This design was run with modified .lib files in place of the original ASAP7 PDK's. Gate delays, capacitances and power were changed (see the excerpt below), so these are not the results of the original ASAP7. The PDK's .lef, .gds and wire RC files are unchanged.

`src/rtl/spi_ram_pkg.sv`:
```
// Shared types and helpers for the SPI RAM slave.
// Command encoding and pointer wrap arithmetic.
package spi_ram_pkg;

  typedef enum logic [1:0] {
    WR_ADDR = 2'b00,
    WR_DATA = 2'b01,
    RD_ADDR = 2'b10,
    RD_DATA = 2'b11
  } cmd_e;

  function automatic int unsigned ptr_inc(
    int unsigned ptr,
    int unsigned depth
  );
    return (ptr >= depth - 1) ? 0 : ptr + 1;
  endfunction

endpackage

```
`src/rtl/spi_ram_burst_if.sv`:
```
// Parallel-side bus between the SPI slave and the RAM.
// Master drives commands, slave returns read data.
interface spi_ram_burst_if #(
  parameter int DATA_W = 8
) ();

  logic [DATA_W+1:0] din;
  logic              rx_valid;
  logic [DATA_W-1:0] dout;
  logic              tx_valid;
  logic              err;

  modport master (
    output din, rx_valid,
    input  dout, tx_valid, err
  );

  modport slave (
    input  din, rx_valid,
    output dout, tx_valid, err
  );

endinterface

```
`src/rtl/spi_ram_array.sv`:
```
// Single-port synchronous RAM, 1-cycle read.
// Contents are not reset.
module spi_ram_array #(
  parameter int DATA_W    = 8,
  parameter int ADDR_W    = 8,
  parameter int MEM_DEPTH = 256
) (
  input  logic              clk,
  input  logic              we,
  input  logic              re,
  input  logic [ADDR_W-1:0] addr,
  input  logic [DATA_W-1:0] wdata,
  output logic [DATA_W-1:0] rdata
);

  logic [DATA_W-1:0] mem [MEM_DEPTH];

  always_ff @(posedge clk) begin
    if (we) begin
      mem[addr] <= wdata;
    end else if (re) begin
      rdata <= mem[addr];
    end
  end

endmodule

```
`src/rtl/spi_ram_burst.sv`:
```
// RAM slave with command decode, range check,
// burst pointers and 1/2-cycle read pipeline.
module spi_ram_burst
  import spi_ram_pkg::*;
#(
  parameter int DATA_W    = 8,
  parameter int ADDR_W    = 8,
  parameter int MEM_DEPTH = 256,
  parameter int AUTO_INC  = 1,
  parameter int RD_LAT    = 1
) (
  input logic            clk,
  input logic            rst_n,
  spi_ram_burst_if.slave bus
);

  if (ADDR_W > DATA_W) begin : g_chk_aw
    $error("ADDR_W must not exceed DATA_W");
  end
  if (MEM_DEPTH < 2 || MEM_DEPTH > 2**ADDR_W)
  begin : g_chk_depth
    $error("MEM_DEPTH out of range");
  end
  if (RD_LAT != 1 && RD_LAT != 2) begin : g_chk_lat
    $error("RD_LAT must be 1 or 2");
  end

  cmd_e              cmd;
  logic [DATA_W-1:0] pay;
  logic [ADDR_W-1:0] addr;
  logic              a_ok;

  assign cmd  = cmd_e'(bus.din[DATA_W+1:DATA_W]);
  assign pay  = bus.din[DATA_W-1:0];
  assign addr = pay[ADDR_W-1:0];
  assign a_ok = {1'b0, addr} < (ADDR_W+1)'(MEM_DEPTH);

  logic [ADDR_W-1:0] wr_ptr, rd_ptr;
  logic [ADDR_W-1:0] wp_nx, rp_nx;
  logic [ADDR_W-1:0] wp_inc, rp_inc;
  logic              rd_set, rs_nx;
  logic              err_d, we, re;

  assign wp_inc = ADDR_W'(ptr_inc(32'(wr_ptr), MEM_DEPTH));
  assign rp_inc = ADDR_W'(ptr_inc(32'(rd_ptr), MEM_DEPTH));

  always_comb begin
    wp_nx = wr_ptr;
    rp_nx = rd_ptr;
    rs_nx = rd_set;
    err_d = 1'b0;
    we    = 1'b0;
    re    = 1'b0;
    if (bus.rx_valid) begin
      unique case (cmd)
        WR_ADDR: begin
          if (a_ok) wp_nx = addr;
          else      err_d = 1'b1;
        end
        WR_DATA: begin
          we = 1'b1;
          if (AUTO_INC != 0) wp_nx = wp_inc;
        end
        RD_ADDR: begin
          if (a_ok) begin
            rp_nx = addr;
            rs_nx = 1'b1;
          end else begin
            err_d = 1'b1;
          end
        end
        RD_DATA: begin
          re    = 1'b1;
          err_d = !rd_set;
          if (AUTO_INC != 0) rp_nx = rp_inc;
        end
        default: ;
      endcase
    end
  end

  logic [DATA_W-1:0] rdata;

  spi_ram_array #(
    .DATA_W   (DATA_W),
    .ADDR_W   (ADDR_W),
    .MEM_DEPTH(MEM_DEPTH)
  ) u_array (
    .clk  (clk),
    .we   (we),
    .re   (re),
    .addr (we ? wr_ptr : rd_ptr),
    .wdata(pay),
    .rdata(rdata)
  );

  logic              v1;
  logic              out_v;
  logic [DATA_W-1:0] out_d;

  always_ff @(posedge clk or negedge rst_n) begin
    if (!rst_n) begin
      wr_ptr   <= '0;
      rd_ptr   <= '0;
      rd_set   <= 1'b0;
      bus.err  <= 1'b0;
      v1       <= 1'b0;
    end else begin
      wr_ptr   <= wp_nx;
      rd_ptr   <= rp_nx;
      rd_set   <= rs_nx;
      bus.err  <= err_d;
      v1       <= re;
    end
  end

  // Extra register stage between array and output for RD_LAT = 2
  if (RD_LAT == 2) begin : g_lat2
    logic              v2;
    logic [DATA_W-1:0] d2;
    always_ff @(posedge clk or negedge rst_n) begin
      if (!rst_n) begin
        v2 <= 1'b0;
        d2 <= '0;
      end else begin
        v2 <= v1;
        if (v1) d2 <= rdata;
      end
    end
    assign out_v = v2;
    assign out_d = d2;
  end else begin : g_lat1
    assign out_v = v1;
    assign out_d = rdata;
  end

  always_ff @(posedge clk or negedge rst_n) begin
    if (!rst_n) begin
      bus.dout     <= '0;
      bus.tx_valid <= 1'b0;
    end else begin
      bus.tx_valid <= out_v;
      if (out_v) bus.dout <= out_d;
    end
  end

endmodule

```
`src/flat_wrapper.sv`:
```
// flat-port wrapper written by rule: the top's interface ports become plain ports
module spi_ram_burst_flat import spi_ram_pkg::*;
#(
  parameter int DATA_W    = 8,
  parameter int ADDR_W    = 8,
  parameter int MEM_DEPTH = 256,
  parameter int AUTO_INC  = 1,
  parameter int RD_LAT    = 1
)
  (clk, rst_n, bus_din, bus_rx_valid, bus_dout, bus_tx_valid, bus_err);
  spi_ram_burst_if #(.DATA_W(DATA_W)) bus_i ();
  input logic clk;
  input logic rst_n;
  input wire logic [$bits(bus_i.din)-1:0] bus_din;
  input wire logic [$bits(bus_i.rx_valid)-1:0] bus_rx_valid;
  output wire logic [$bits(bus_i.dout)-1:0] bus_dout;
  output wire logic [$bits(bus_i.tx_valid)-1:0] bus_tx_valid;
  output wire logic [$bits(bus_i.err)-1:0] bus_err;
  assign bus_i.din = bus_din;
  assign bus_i.rx_valid = bus_rx_valid;
  assign bus_dout = bus_i.dout;
  assign bus_tx_valid = bus_i.tx_valid;
  assign bus_err = bus_i.err;
  spi_ram_burst #(.DATA_W(DATA_W), .ADDR_W(ADDR_W), .MEM_DEPTH(MEM_DEPTH), .AUTO_INC(AUTO_INC), .RD_LAT(RD_LAT)) u_core (.clk(clk), .rst_n(rst_n), .bus(bus_i));
endmodule
```
`config.mk`:
```
export PLATFORM = asap7
export DESIGN_NAME = spi_ram_burst_flat
export DESIGN_NICKNAME = d
export VERILOG_FILES = /design/src/rtl/spi_ram_pkg.sv /design/src/rtl/spi_ram_burst_if.sv /design/src/rtl/spi_ram_array.sv /design/src/rtl/spi_ram_burst.sv /design/src/flat_wrapper.sv
export SDC_FILE = /design/constraint.sdc
export NUM_CORES = 2
export LEC_CHECK = 0
export BUFFER_PORTS_ARGS = -buffer_cell BUFx2_ASAP7_75t_R
export CAP_MARGIN = 40
export CORE_ASPECT_RATIO = 1.1
export CORE_UTILIZATION = 65
export CORNER = TC
export CTS_BUF_LIST = BUFx4_ASAP7_75t_R BUFx8_ASAP7_75t_R
export DETAILED_ROUTE_END_ITERATION = 8
export GPL_TIMING_DRIVEN = 0
export PLACE_DENSITY = 0.86
export SKIP_CTS_REPAIR_TIMING = 1
export SYNTH_ARGS = -nofsm -noshare
export SYNTH_HDL_FRONTEND = slang
export SYNTH_SLANG_ARGS = --single-unit
export TC_NLDM_LIB_FILES = /design/modified/asap7sc7p5t_AO_RVT_TT_nldm_211120.lib /design/modified/asap7sc7p5t_INVBUF_RVT_TT_nldm_220122.lib /design/modified/asap7sc7p5t_OA_RVT_TT_nldm_211120.lib /design/modified/asap7sc7p5t_SIMPLE_RVT_TT_nldm_211120.lib /design/modified/asap7sc7p5t_SEQ_RVT_TT_nldm_220123.lib
```
`constraint.sdc`:
```
# times in ps, capacitances in fF
create_clock -name clk -period 260 [get_ports clk]
set_input_delay 13 -clock clk [delete_from_list [all_inputs] [get_ports clk]]
set_output_delay 13 -clock clk [all_outputs]
set_load 3 [all_outputs]
```
`asap7_excerpts/config.mk`:
```
# Some lines of asap7/config.mk
# A value set with ?= is a default, which the design's own settings replace.
export DONT_USE_CELLS          = *x1p*_ASAP7* *xp*_ASAP7*
export DONT_USE_CELLS          += SDF* ICG*
export IO_PLACER_H             ?= M4
export IO_PLACER_V             ?= M5
export MIN_ROUTING_LAYER       ?= M2
export MIN_CLK_ROUTING_LAYER   ?= M4
export MAX_ROUTING_LAYER       ?= M7
```
`asap7_excerpts/tech.lef`:
```
# Some lines of asap7/lef/asap7_tech_1x_201209.lef
LAYER M2
  TYPE ROUTING ;
  DIRECTION HORIZONTAL ;
  WIDTH 0.018 ;
  PITCH 0.045 0.036 ;
END M2
LAYER M3
  TYPE ROUTING ;
  DIRECTION VERTICAL ;
  PITCH 0.036 ;
  WIDTH 0.018 ;
END M3
LAYER M4
  TYPE ROUTING ;
  DIRECTION HORIZONTAL ;
  PITCH 0.048 ;
  WIDTH 0.024 ;
END M4
LAYER M5
  TYPE ROUTING ;
  DIRECTION VERTICAL ;
  PITCH 0.048 ;
  WIDTH 0.024 ;
END M5
LAYER M6
  TYPE ROUTING ;
  DIRECTION HORIZONTAL ;
  PITCH 0.064 ;
  WIDTH 0.032 ;
END M6
LAYER M7
  TYPE ROUTING ;
  DIRECTION VERTICAL ;
  PITCH 0.064 ;
  WIDTH 0.032 ;
  TYPE ROUTING ;
  DIRECTION VERTICAL ;
END M7
# Some lines of asap7/lef/asap7sc7p5t_28_R_1x_220121a.lef
SITE asap7sc7p5t
  CLASS CORE ;
  SIZE 0.054 BY 0.270 ;
END asap7sc7p5t
```
`asap7_excerpts/setRC.tcl`:
```
# Some lines of asap7/setRC.tcl
# kohm/um and fF/um, for estimates until the routed wires are extracted.
set_layer_rc -layer M2 -resistance 4.62311E-02 -capacitance 1.84542E-01
set_layer_rc -layer M3 -resistance 3.63251E-02 -capacitance 1.53955E-01
set_layer_rc -layer M4 -resistance 2.03083E-02 -capacitance 1.89434E-01
set_layer_rc -layer M5 -resistance 1.93005E-02 -capacitance 1.71593E-01
set_layer_rc -layer M6 -resistance 1.18619E-02 -capacitance 1.76146E-01
set_layer_rc -layer M7 -resistance 1.25311E-02 -capacitance 1.47030E-01
set_wire_rc -signal -resistance 3.23151E-02 -capacitance 1.73323E-01
set_wire_rc -clock -resistance 5.13971E-02 -capacitance 1.44549E-01
```
`asap7_excerpts/modified/cells.lib`:
```
/* modified .lib: these are not the original PDK's values */
/* Excerpt of the modified library that the flow read. It holds, for a selection of cell families,
   the type with the most instances after synthesis. Some cells of the worst setup path after layout
   are included. Some of that path's arcs have their delay table, with only the index points near
   the path's slews and loads. Of an arc's conditions, only those that set its delay on the path are
   kept. The other tables are samples, cut to their first index points. All files have the units and
   conditions of the first. Everything else is left out. */
/* /design/modified/asap7sc7p5t_AO_RVT_TT_nldm_211120.lib (modified) */
library (asap7sc7p5t_AO_RVT_TT_nldm_211120) {
  delay_model : table_lookup;
  capacitive_load_unit (1,ff);
  leakage_power_unit : "1pW";
  time_unit : "1ps";
  voltage_unit : "1V";
  nom_voltage : 0.7;
  lu_table_template (delay_template_7x7_x1) {
    variable_1 : input_net_transition;
    variable_2 : total_output_net_capacitance;
  }
  power_lut_template (power_template_7x7_x1) {
    variable_1 : input_transition_time;
    variable_2 : total_output_net_capacitance;
  }
  cell (AO21x1_ASAP7_75t_R) {
    area : 0.08748;
    leakage_power () {
      value : 203.839;
    }
    pin (Y) {
      direction : output;
      function : "(A1 * A2) + (B)";
      max_capacitance : 46.08;
      timing () {
        related_pin : "A1";
        timing_sense : positive_unate;
        timing_type : combinational;
        cell_rise (delay_template_7x7_x1) {
          index_1 ("5, 10");
          index_2 ("0.72, 1.44");
          values ( \
            "10.7702, 12.8842", \
            "11.4859, 13.5988" \
          );
        }
      }
      internal_power () {
        related_pin : "B";
        when : "(!A1 * !A2)";
        rise_power (power_template_7x7_x1) {
          index_1 ("5, 10");
          index_2 ("0.72, 1.44");
          values ( \
            "0.0808576, 0.0841008", \
            "0.0775296, 0.0805896" \
          );
        }
      }
    }
    pin (A1) {
      direction : input;
      capacitance : 0.567145;
    }
    pin (A2) {
      direction : input;
      capacitance : 0.58142;
    }
    pin (B) {
      direction : input;
      capacitance : 0.582152;
    }
  }
}
/* /design/modified/asap7sc7p5t_INVBUF_RVT_TT_nldm_220122.lib (modified) */
library (asap7sc7p5t_INVBUF_RVT_TT_nldm_211120) {
  lu_table_template (delay_template_7x7_x1) {
    variable_1 : input_net_transition;
    variable_2 : total_output_net_capacitance;
  }
  cell (BUFx10_ASAP7_75t_R) {
    area : 0.20412;
    pin (Y) {
      direction : output;
      function : "A";
      max_capacitance : 368.64;
      timing () {
        related_pin : "A";
        timing_sense : positive_unate;
        timing_type : combinational;
        cell_rise (delay_template_7x7_x1) {
          index_1 ("40, 80");
          index_2 ("23.04, 46.08");
          values ( \
            "26.6274, 33.2699", \
            "32.7054, 39.363" \
          );
        }
      }
    }
    pin (A) {
      direction : input;
      capacitance : 1.0259;
    }
  }
  cell (BUFx2_ASAP7_75t_R) {
    area : 0.0729;
    leakage_power () {
      value : 178.718;
    }
    pin (Y) {
      direction : output;
      function : "A";
      max_capacitance : 92.16;
    }
    pin (A) {
      direction : input;
      capacitance : 0.454137;
    }
  }
  cell (INVx1_ASAP7_75t_R) {
    area : 0.04374;
    leakage_power () {
      value : 111.526;
    }
    pin (Y) {
      direction : output;
      function : "!A";
      max_capacitance : 46.08;
      timing () {
        related_pin : "A";
        timing_sense : negative_unate;
        timing_type : combinational;
        cell_rise (delay_template_7x7_x1) {
          index_1 ("5, 10, 20");
          index_2 ("0.72, 1.44");
          values ( \
            "4.42058, 6.2984", \
            "5.56759, 7.43418", \
            "7.41965, 9.7719" \
          );
        }
      }
    }
    pin (A) {
      direction : input;
      capacitance : 0.508341;
    }
  }
}
/* /design/modified/asap7sc7p5t_OA_RVT_TT_nldm_211120.lib (modified) */
library (asap7sc7p5t_OA_RVT_TT_nldm_211120) {
  lu_table_template (delay_template_7x7_x1) {
    variable_1 : input_net_transition;
    variable_2 : total_output_net_capacitance;
  }
  cell (OA21x2_ASAP7_75t_R) {
    area : 0.10206;
    leakage_power () {
      value : 387.652;
    }
    pin (Y) {
      direction : output;
      function : "(A1 * B) + (A2 * B)";
      max_capacitance : 92.16;
      timing () {
        related_pin : "B";
        timing_sense : positive_unate;
        timing_type : combinational;
        when : "(A1 * !A2)";
        cell_rise (delay_template_7x7_x1) {
          index_1 ("5, 10");
          index_2 ("1.44, 2.88");
          values ( \
            "17.8701, 20.8858", \
            "18.8138, 21.8281" \
          );
        }
      }
    }
    pin (A1) {
      direction : input;
      capacitance : 0.388279;
    }
    pin (A2) {
      direction : input;
      capacitance : 0.409424;
    }
    pin (B) {
      direction : input;
      capacitance : 0.400858;
    }
  }
}
/* /design/modified/asap7sc7p5t_SIMPLE_RVT_TT_nldm_211120.lib (modified) */
library (asap7sc7p5t_SIMPLE_RVT_TT_nldm_211120) {
  lu_table_template (delay_template_7x7_x1) {
    variable_1 : input_net_transition;
    variable_2 : total_output_net_capacitance;
  }
  power_lut_template (power_template_7x7_x1) {
    variable_1 : input_transition_time;
    variable_2 : total_output_net_capacitance;
  }
  cell (AND3x1_ASAP7_75t_R) {
    area : 0.08748;
    leakage_power () {
      value : 207.566;
    }
    pin (Y) {
      direction : output;
      function : "(A * B * C)";
      max_capacitance : 46.08;
    }
    pin (A) {
      direction : input;
      capacitance : 0.542575;
    }
    pin (B) {
      direction : input;
      capacitance : 0.508774;
    }
    pin (C) {
      direction : input;
      capacitance : 0.508107;
    }
  }
  cell (AND4x2_ASAP7_75t_R) {
    area : 0.11664;
    pin (Y) {
      direction : output;
      function : "(A * B * C * D)";
      max_capacitance : 92.16;
      timing () {
        related_pin : "A";
        timing_sense : positive_unate;
        timing_type : combinational;
        cell_rise (delay_template_7x7_x1) {
          index_1 ("5, 10, 20");
          index_2 ("1.44, 2.88");
          values ( \
            "21.9633, 25.1111", \
            "22.6365, 25.825", \
            "24.3487, 27.529" \
          );
        }
      }
    }
    pin (A) {
      direction : input;
      capacitance : 0.546574;
    }
    pin (B) {
      direction : input;
      capacitance : 0.507063;
    }
    pin (C) {
      direction : input;
      capacitance : 0.504788;
    }
    pin (D) {
      direction : input;
      capacitance : 0.520551;
    }
  }
  cell (NAND2x1_ASAP7_75t_R) {
    area : 0.08748;
    leakage_power () {
      value : 186.12;
    }
    pin (Y) {
      direction : output;
      function : "(!A) + (!B)";
      max_capacitance : 46.08;
      timing () {
        related_pin : "B";
        timing_sense : negative_unate;
        timing_type : combinational;
        cell_rise (delay_template_7x7_x1) {
          index_1 ("10, 20");
          index_2 ("0.72, 1.44");
          values ( \
            "5.18262, 6.71599", \
            "6.78728, 8.55775" \
          );
        }
      }
    }
    pin (A) {
      direction : input;
      capacitance : 0.92087;
    }
    pin (B) {
      direction : input;
      capacitance : 0.921008;
    }
  }
  cell (NOR2x1_ASAP7_75t_R) {
    area : 0.08748;
    leakage_power () {
      value : 159.202;
    }
    pin (Y) {
      direction : output;
      function : "(!A * !B)";
      max_capacitance : 46.08;
      timing () {
        related_pin : "A";
        timing_sense : negative_unate;
        timing_type : combinational;
        cell_rise (delay_template_7x7_x1) {
          index_1 ("5, 10, 20");
          index_2 ("0.72, 1.44, 2.88");
          values ( \
            "5.22283, 6.80169, 9.91205", \
            "6.06898, 7.66029, 10.7868", \
            "7.41241, 9.18313, 12.3264" \
          );
        }
      }
      internal_power () {
        related_pin : "B";
        rise_power (power_template_7x7_x1) {
          index_1 ("5, 10, 20");
          index_2 ("0.72, 1.44, 2.88");
          values ( \
            "0.216677, 0.220923, 0.223975", \
            "0.209807, 0.216342, 0.218154", \
            "0.205091, 0.208572, 0.212441" \
          );
        }
      }
    }
    pin (A) {
      direction : input;
      capacitance : 0.881197;
    }
    pin (B) {
      direction : input;
      capacitance : 0.895118;
    }
  }
  cell (OR3x1_ASAP7_75t_R) {
    area : 0.08748;
    leakage_power () {
      value : 156.083;
    }
    pin (Y) {
      direction : output;
      function : "(A) + (B) + (C)";
      max_capacitance : 46.08;
      timing () {
        related_pin : "A";
        timing_sense : positive_unate;
        timing_type : combinational;
        cell_rise (delay_template_7x7_x1) {
          index_1 ("5, 10, 20");
          index_2 ("0.72, 1.44");
          values ( \
            "7.31759, 9.00075", \
            "8.23922, 9.9192", \
            "9.82047, 11.5045" \
          );
        }
      }
    }
    pin (A) {
      direction : input;
      capacitance : 0.467292;
    }
    pin (B) {
      direction : input;
      capacitance : 0.436919;
    }
    pin (C) {
      direction : input;
      capacitance : 0.437145;
    }
  }
  cell (TIEHIx1_ASAP7_75t_R) {
    area : 0.04374;
    leakage_power () {
      value : 1.9115;
    }
    pin (H) {
      direction : output;
      function : "1";
    }
  }
}
/* /design/modified/asap7sc7p5t_SEQ_RVT_TT_nldm_220123.lib (modified) */
library (asap7sc7p5t_SEQ_RVT_TT_nldm_220123) {
  lu_table_template (delay_template_7x7) {
    variable_1 : input_net_transition;
    variable_2 : total_output_net_capacitance;
  }
  power_lut_template (passive_power_template_7x1) {
    variable_1 : input_transition_time;
  }
  cell (DFFASRHQNx1_ASAP7_75t_R) {
    area : 0.37908;
    pin (QN) {
      direction : output;
      function : "IQN";
      max_capacitance : 46.08;
      timing () {
        related_pin : "CLK";
        timing_sense : non_unate;
        timing_type : rising_edge;
        cell_rise (delay_template_7x7) {
          index_1 ("5, 10, 20");
          index_2 ("0.72, 1.44");
          values ( \
            "28.7202, 31.6247", \
            "29.686, 32.5895", \
            "31.565, 34.4782" \
          );
        }
      }
    }
    pin (CLK) {
      direction : input;
      capacitance : 0.388835;
    }
    pin (D) {
      direction : input;
      capacitance : 0.47181;
    }
    pin (RESETN) {
      direction : input;
      capacitance : 0.621424;
    }
    pin (SETN) {
      direction : input;
      capacitance : 0.906738;
    }
    ff (IQN,IQNN) {
      clear : "!SETN";
      clocked_on : "CLK";
      next_state : "!D";
      preset : "!RESETN";
    }
  }
  cell (DFFHQNx1_ASAP7_75t_R) {
    area : 0.2916;
    leakage_power () {
      value : 413.527;
    }
    pin (QN) {
      direction : output;
      function : "IQN";
      max_capacitance : 46.08;
    }
    pin (CLK) {
      direction : input;
      capacitance : 0.398778;
      internal_power () {
        when : "(!D * !QN)";
        fall_power (passive_power_template_7x1) {
          index_1 ("5, 10, 20");
          values ( \
            "0.671389, 0.667374, 0.660472" \
          );
        }
      }
    }
    pin (D) {
      direction : input;
      capacitance : 0.46941;
    }
    ff (IQN,IQNN) {
      clocked_on : "CLK";
      next_state : "!D";
    }
  }
}
```
The following results are with the modified .lib, not the original.
# Cells and area after synthesis, for the excerpt's cell types
[synth_cells_by_type]
columns = ["cell_type", "count", "total_area_um2"]
rows = [
  ["AO21x1", 2214, 193.681],
  ["DFFHQNx1", 2056, 599.530],
  ["NOR2x1", 1679, 146.879],
  ["BUFx2", 1319, 96.155],
  ["NAND2x1", 741, 64.823],
  ["OA21x2", 643, 65.625],
  ["AND3x1", 590, 51.613],
  ["INVx1", 171, 7.480],
  ["OR3x1", 151, 13.209],
  ["DFFASRHQNx1", 28, 10.614],
  ["AND4x2", 2, 0.233],
  ["TIEHIx1", 1, 0.044],
  ["types not in the excerpt (34)", 1631, 197.719],
  ["total", 11226, 1447.604],
]

# Cell delays on the worst setup path of the routed design
# Loads are pin plus wire capacitance. Wire resistance can move a delay away from a plain table lookup.
[layout_launch]
path_type = "flip-flop to flip-flop"
launch_clock_arrival_ps = 84.5
[layout_path_arcs]
columns = ["cell_type", "arc", "edge_in_out", "wire_delay_in_ps", "input_transition_ps", "fanout", "load_fF", "cell_delay_ps", "out_arrival_ps"]
rows = [
  ["DFFASRHQNx1", "CLK->QN", "rise->rise", 0.0, 9.8, 1, 1.27, 31.8, 116.3],
  ["BUFx6f", "A->Y", "rise->rise", 0.1, 13.7, 8, 7.60, 13.6, 130.1],
  ["AND4x2", "A->Y", "rise->rise", 1.9, 12.5, 1, 1.31, 22.7, 154.7],
  ["BUFx6f", "A->Y", "rise->rise", 0.1, 10.7, 7, 15.81, 12.7, 167.5],
  ["BUFx4f", "A->Y", "rise->rise", 6.6, 29.2, 10, 16.80, 19.7, 193.8],
  ["BUFx12f", "A->Y", "rise->rise", 11.0, 44.9, 10, 17.99, 18.4, 223.2],
  ["AND3x1", "B->Y", "rise->rise", 4.8, 21.1, 1, 0.97, 18.7, 246.7],
  ["BUFx4f", "A->Y", "rise->rise", 0.1, 10.2, 9, 31.56, 23.4, 270.2],
  ["BUFx10", "A->Y", "rise->rise", 7.0, 59.5, 10, 29.83, 24.2, 301.3],
  ["NAND2x2", "B->Y", "rise->fall", 29.8, 95.2, 7, 7.55, 17.8, 349.0],
  ["BUFx3", "A->Y", "fall->fall", 1.3, 25.0, 10, 6.91, 20.3, 370.6],
  ["NAND2x1", "B->Y", "fall->rise", 1.1, 14.7, 1, 0.52, 5.5, 377.2],
  ["OA21x2", "B->Y", "rise->rise", 0.0, 6.6, 1, 0.59, 16.4, 393.6],
  ["BUFx2", "A->Y", "rise->rise", 0.0, 8.5, 1, 0.52, 10.9, 404.6],
]
[layout_capture]
arrival_time_ps = 404.6
required_time_ps = 336.2
slack_ps = -68.4

The following results are with the modified .lib, not the original.
==> flow_metrics.tcl <==
set metrics [dict create \
    status "finished with violations" \
    violations "negative setup slack" \
    power_leakage_nw 2750 \
    finalHoldViolCount 0 \
    critical_path_class "reg2reg" \
    hold_depth 4 \
    wirelength_um 71900 \
    slew_violations 0 \
    drt-initial-drc-count 6799 \
    instances_no_fill 12300 \
    grt_pass1_wl_um 88700 \
    period_share 1.26 \
    placedCellCount 11700 \
    routed-wl-m3_um 26300 \
    synth_most_common_cell "AO21x1" \
    ctsRootBufferMaster "BUFx8" \
    setup-violations-final 1999 \
    clk_path_buf_depth 3 \
    wl_m2_um 13300 \
    cp_max_fo 10 \
    fin_total_pwr_w 0.0299 \
    peakVddDrop_uv 9280 \
    synthTopCellsByCount "AO21x1 (2214), DFFHQNx1 (2056), NOR2x1 (1679)" \
    synthCells 11200 \
    gp_congestion 0.922 \
    max_freq_ghz 3.05 \
    grt.overflow.total 0 \
    ys_ff_latch 2084 \
    rsz0062_at_grt "true" \
    yosys.area.top_type "DFFHQNx1" \
    netlist_top_cells_area "DFFHQNx1 (41%), AO21x1 (13%), NOR2x1 (10%), BUFx2 (6.6%), OA21x2 (4.5%)" \
    routed-wl-m4_um 16900 \
    dr_total_vias 137000 \
    grt_max_degree 29 \
    clock_latency_ps 91 \
    hpwlAfterDp_um 49900 \
    setup_tns_ps -57872 \
    start_util 0.652 \
    cp_data_arrival_time_ps 405 \
    maxCapViolCount 0 \
    drcViolationCount 0 \
    ys_warn_count 1 \
    drt-pass1-iter-count 8 \
    crit_path_end_kind "flop" \
    dieArea_um2 2420 \
    area_delta_synth_final_pct 9.10 \
    period_minus_slack_ps 328 \
    ys_seq_area_frac 0.421 \
    hold_path_class "in2reg" \
    die_h_um 51.5 \
    tightest_slew_ps 120 \
    p_per_area_nw_per_um2 18900 \
    netlist.area_leader.share 0.414 \
    synth_cell_type_count 46 \
    cts_made_buffers 239 \
    slew_headroom 0.626 \
    syn_area_um2 1450 \
    cp.required_ps 336 \
    clkTransAtPathRegs_ps 10 \
    tritoncts "done" \
    drive_gt1_frac 0.293 \
    row_count 183 \
    reg2reg_depth 13 \
    first_global_vias 106000 \
    ant_nets 0 \
    pre_cts_ws_ps -128 \
    wl_per_cell_um 5.83 \
    final.setup.worst_slack_ps -68.4 \
    viasPerCell 11.1 \
    worst_clock_skew_ps 11.1 \
    die_w_um 47.0 \
    critical_path.startpoint_type "flop" \
    antenna_cells 0 \
    h-tree-depth 4 \
    fin_nets 11700 \
    async_flop_share 0.0134 \
    grt_use_total 0.334 \
    clock_sinks 2084 \
    synth.avg_cell_area_um2 0.129 \
    core_region_area_um2 2220 \
    synth_flop_cell "DFFHQNx1" \
    boundaryPins 23 \
    portBuffers 13 \
]
cell usage in the layout, fill, tap and decap left out, types with 58 or more instances in the layout:
cell type / n
AND2x2: 187
AND3x1: 583
AO21x1: 2211
AO221x1: 103
AO32x1: 213
AOI211x1: 91
AOI21x1: 144
BUFx12f: 82
BUFx2: 1042
BUFx3: 282
BUFx4: 71
BUFx4f: 147
BUFx6f: 142
BUFx8: 321
DFFHQNx1: 2056
INVx1: 168
NAND2x1: 714
NOR2x1: 1663
OA211x2: 184
OA21x2: 643
OA33x2: 58
OAI21x1: 58
OR3x1: 151
final timing paths:
kind                                   from  slack (ps)                    endpoint
min in group asynchronous             rst_n          12          u_core.bus.dout[6]
min                              bus_din[6]           1  u_core.u_array.mem[220][6]
max in group asynchronous             rst_n         197          u_core.bus.dout[1]
max                        u_core.wr_ptr[0]         -68  u_core.u_array.mem[124][5]
max reg2reg                u_core.wr_ptr[0]         -68  u_core.u_array.mem[124][5]
min reg2reg                   u_core.rd_set          30               u_core.rd_set
where the power goes:
part           total, W  leakage [nW]  switching (W)  internal, W
combinational   0.00893          1830        0.00568      0.00324
sequential       0.0133           797       0.000574       0.0127
clock           0.00766           120        0.00329      0.00437
total            0.0299          2750        0.00955       0.0203
per-layer routing:
metal | global-route usage | vias up | part of all wire
M7 | 0.0504 | - | 0.024
M6 | 0.0769 | 845 | 0.050
M5 | 0.273 | 2765 | 0.14
M4 | 0.280 | 8094 | 0.24
M3 | 0.536 | 20400 | 0.37
M2 | 0.526 | 65300 | 0.18
M1 | - | 39300 | -
metrics by stage:
| stage | cell area [um^2] | hold WS [ps] | util |
|---|---|---|---|
| after floorplan | 1450 | 1.15 | - |
| after global placement | 1460 | 28.5 | 0.659 |
| after detailed placement | 1460 | 30.0 | 0.659 |
| after CTS | 1530 | -58.8 | 0.690 |
| after global routing | 1580 | -0.332 | 0.711 |
| final | 1580 | 1.42 | 0.711 |
worst max-delay path: stages (launching register included):
cell and delay (ps):
DFFASRHQNx1 32, BUFx6f 14, AND4x2 23, BUFx6f 13, BUFx4f 20, BUFx12f 18
AND3x1 19, BUFx4f 23, BUFx10 24, NAND2x2 18, BUFx3 20, NAND2x1 5
OA21x2 16, BUFx2 11
flip-flops by register name, summed over array words and instances, names as in the netlist:
signal / count
u_core.out_v: 1
u_core.bus.err: 1
u_core.bus.dout: 8
u_core.bus.tx_valid: 1
u_core.rd_set: 1
u_core.wr_ptr: 8
u_core.u_array.mem: 2048
u_core.u_array.rdata: 8
u_core.rd_ptr: 8
cell type report:
type	count	area (um^2)
clock buffer	389	63.1
sequential	2084	610
inverter	175	7.83
tie	28	1.22
multi-input combinational	7432	717
clock inverter	47	4.81
timing repair buffer	171	15.8
tap	458	13.4
fill	10200	641
buffer	1534	146
cell families after synthesis:
logic type / after synthesis / synth area share
AOI/OAI and AO/OA: 3887 / 0.275
buffers and inverters: 1709 / 0.0868
DFF: 2084 / 0.421
other: 1 / 0.0000302
and+or+nand+nor: 3545 / 0.217
Note: power is estimated with default switching activity, not from simulation.
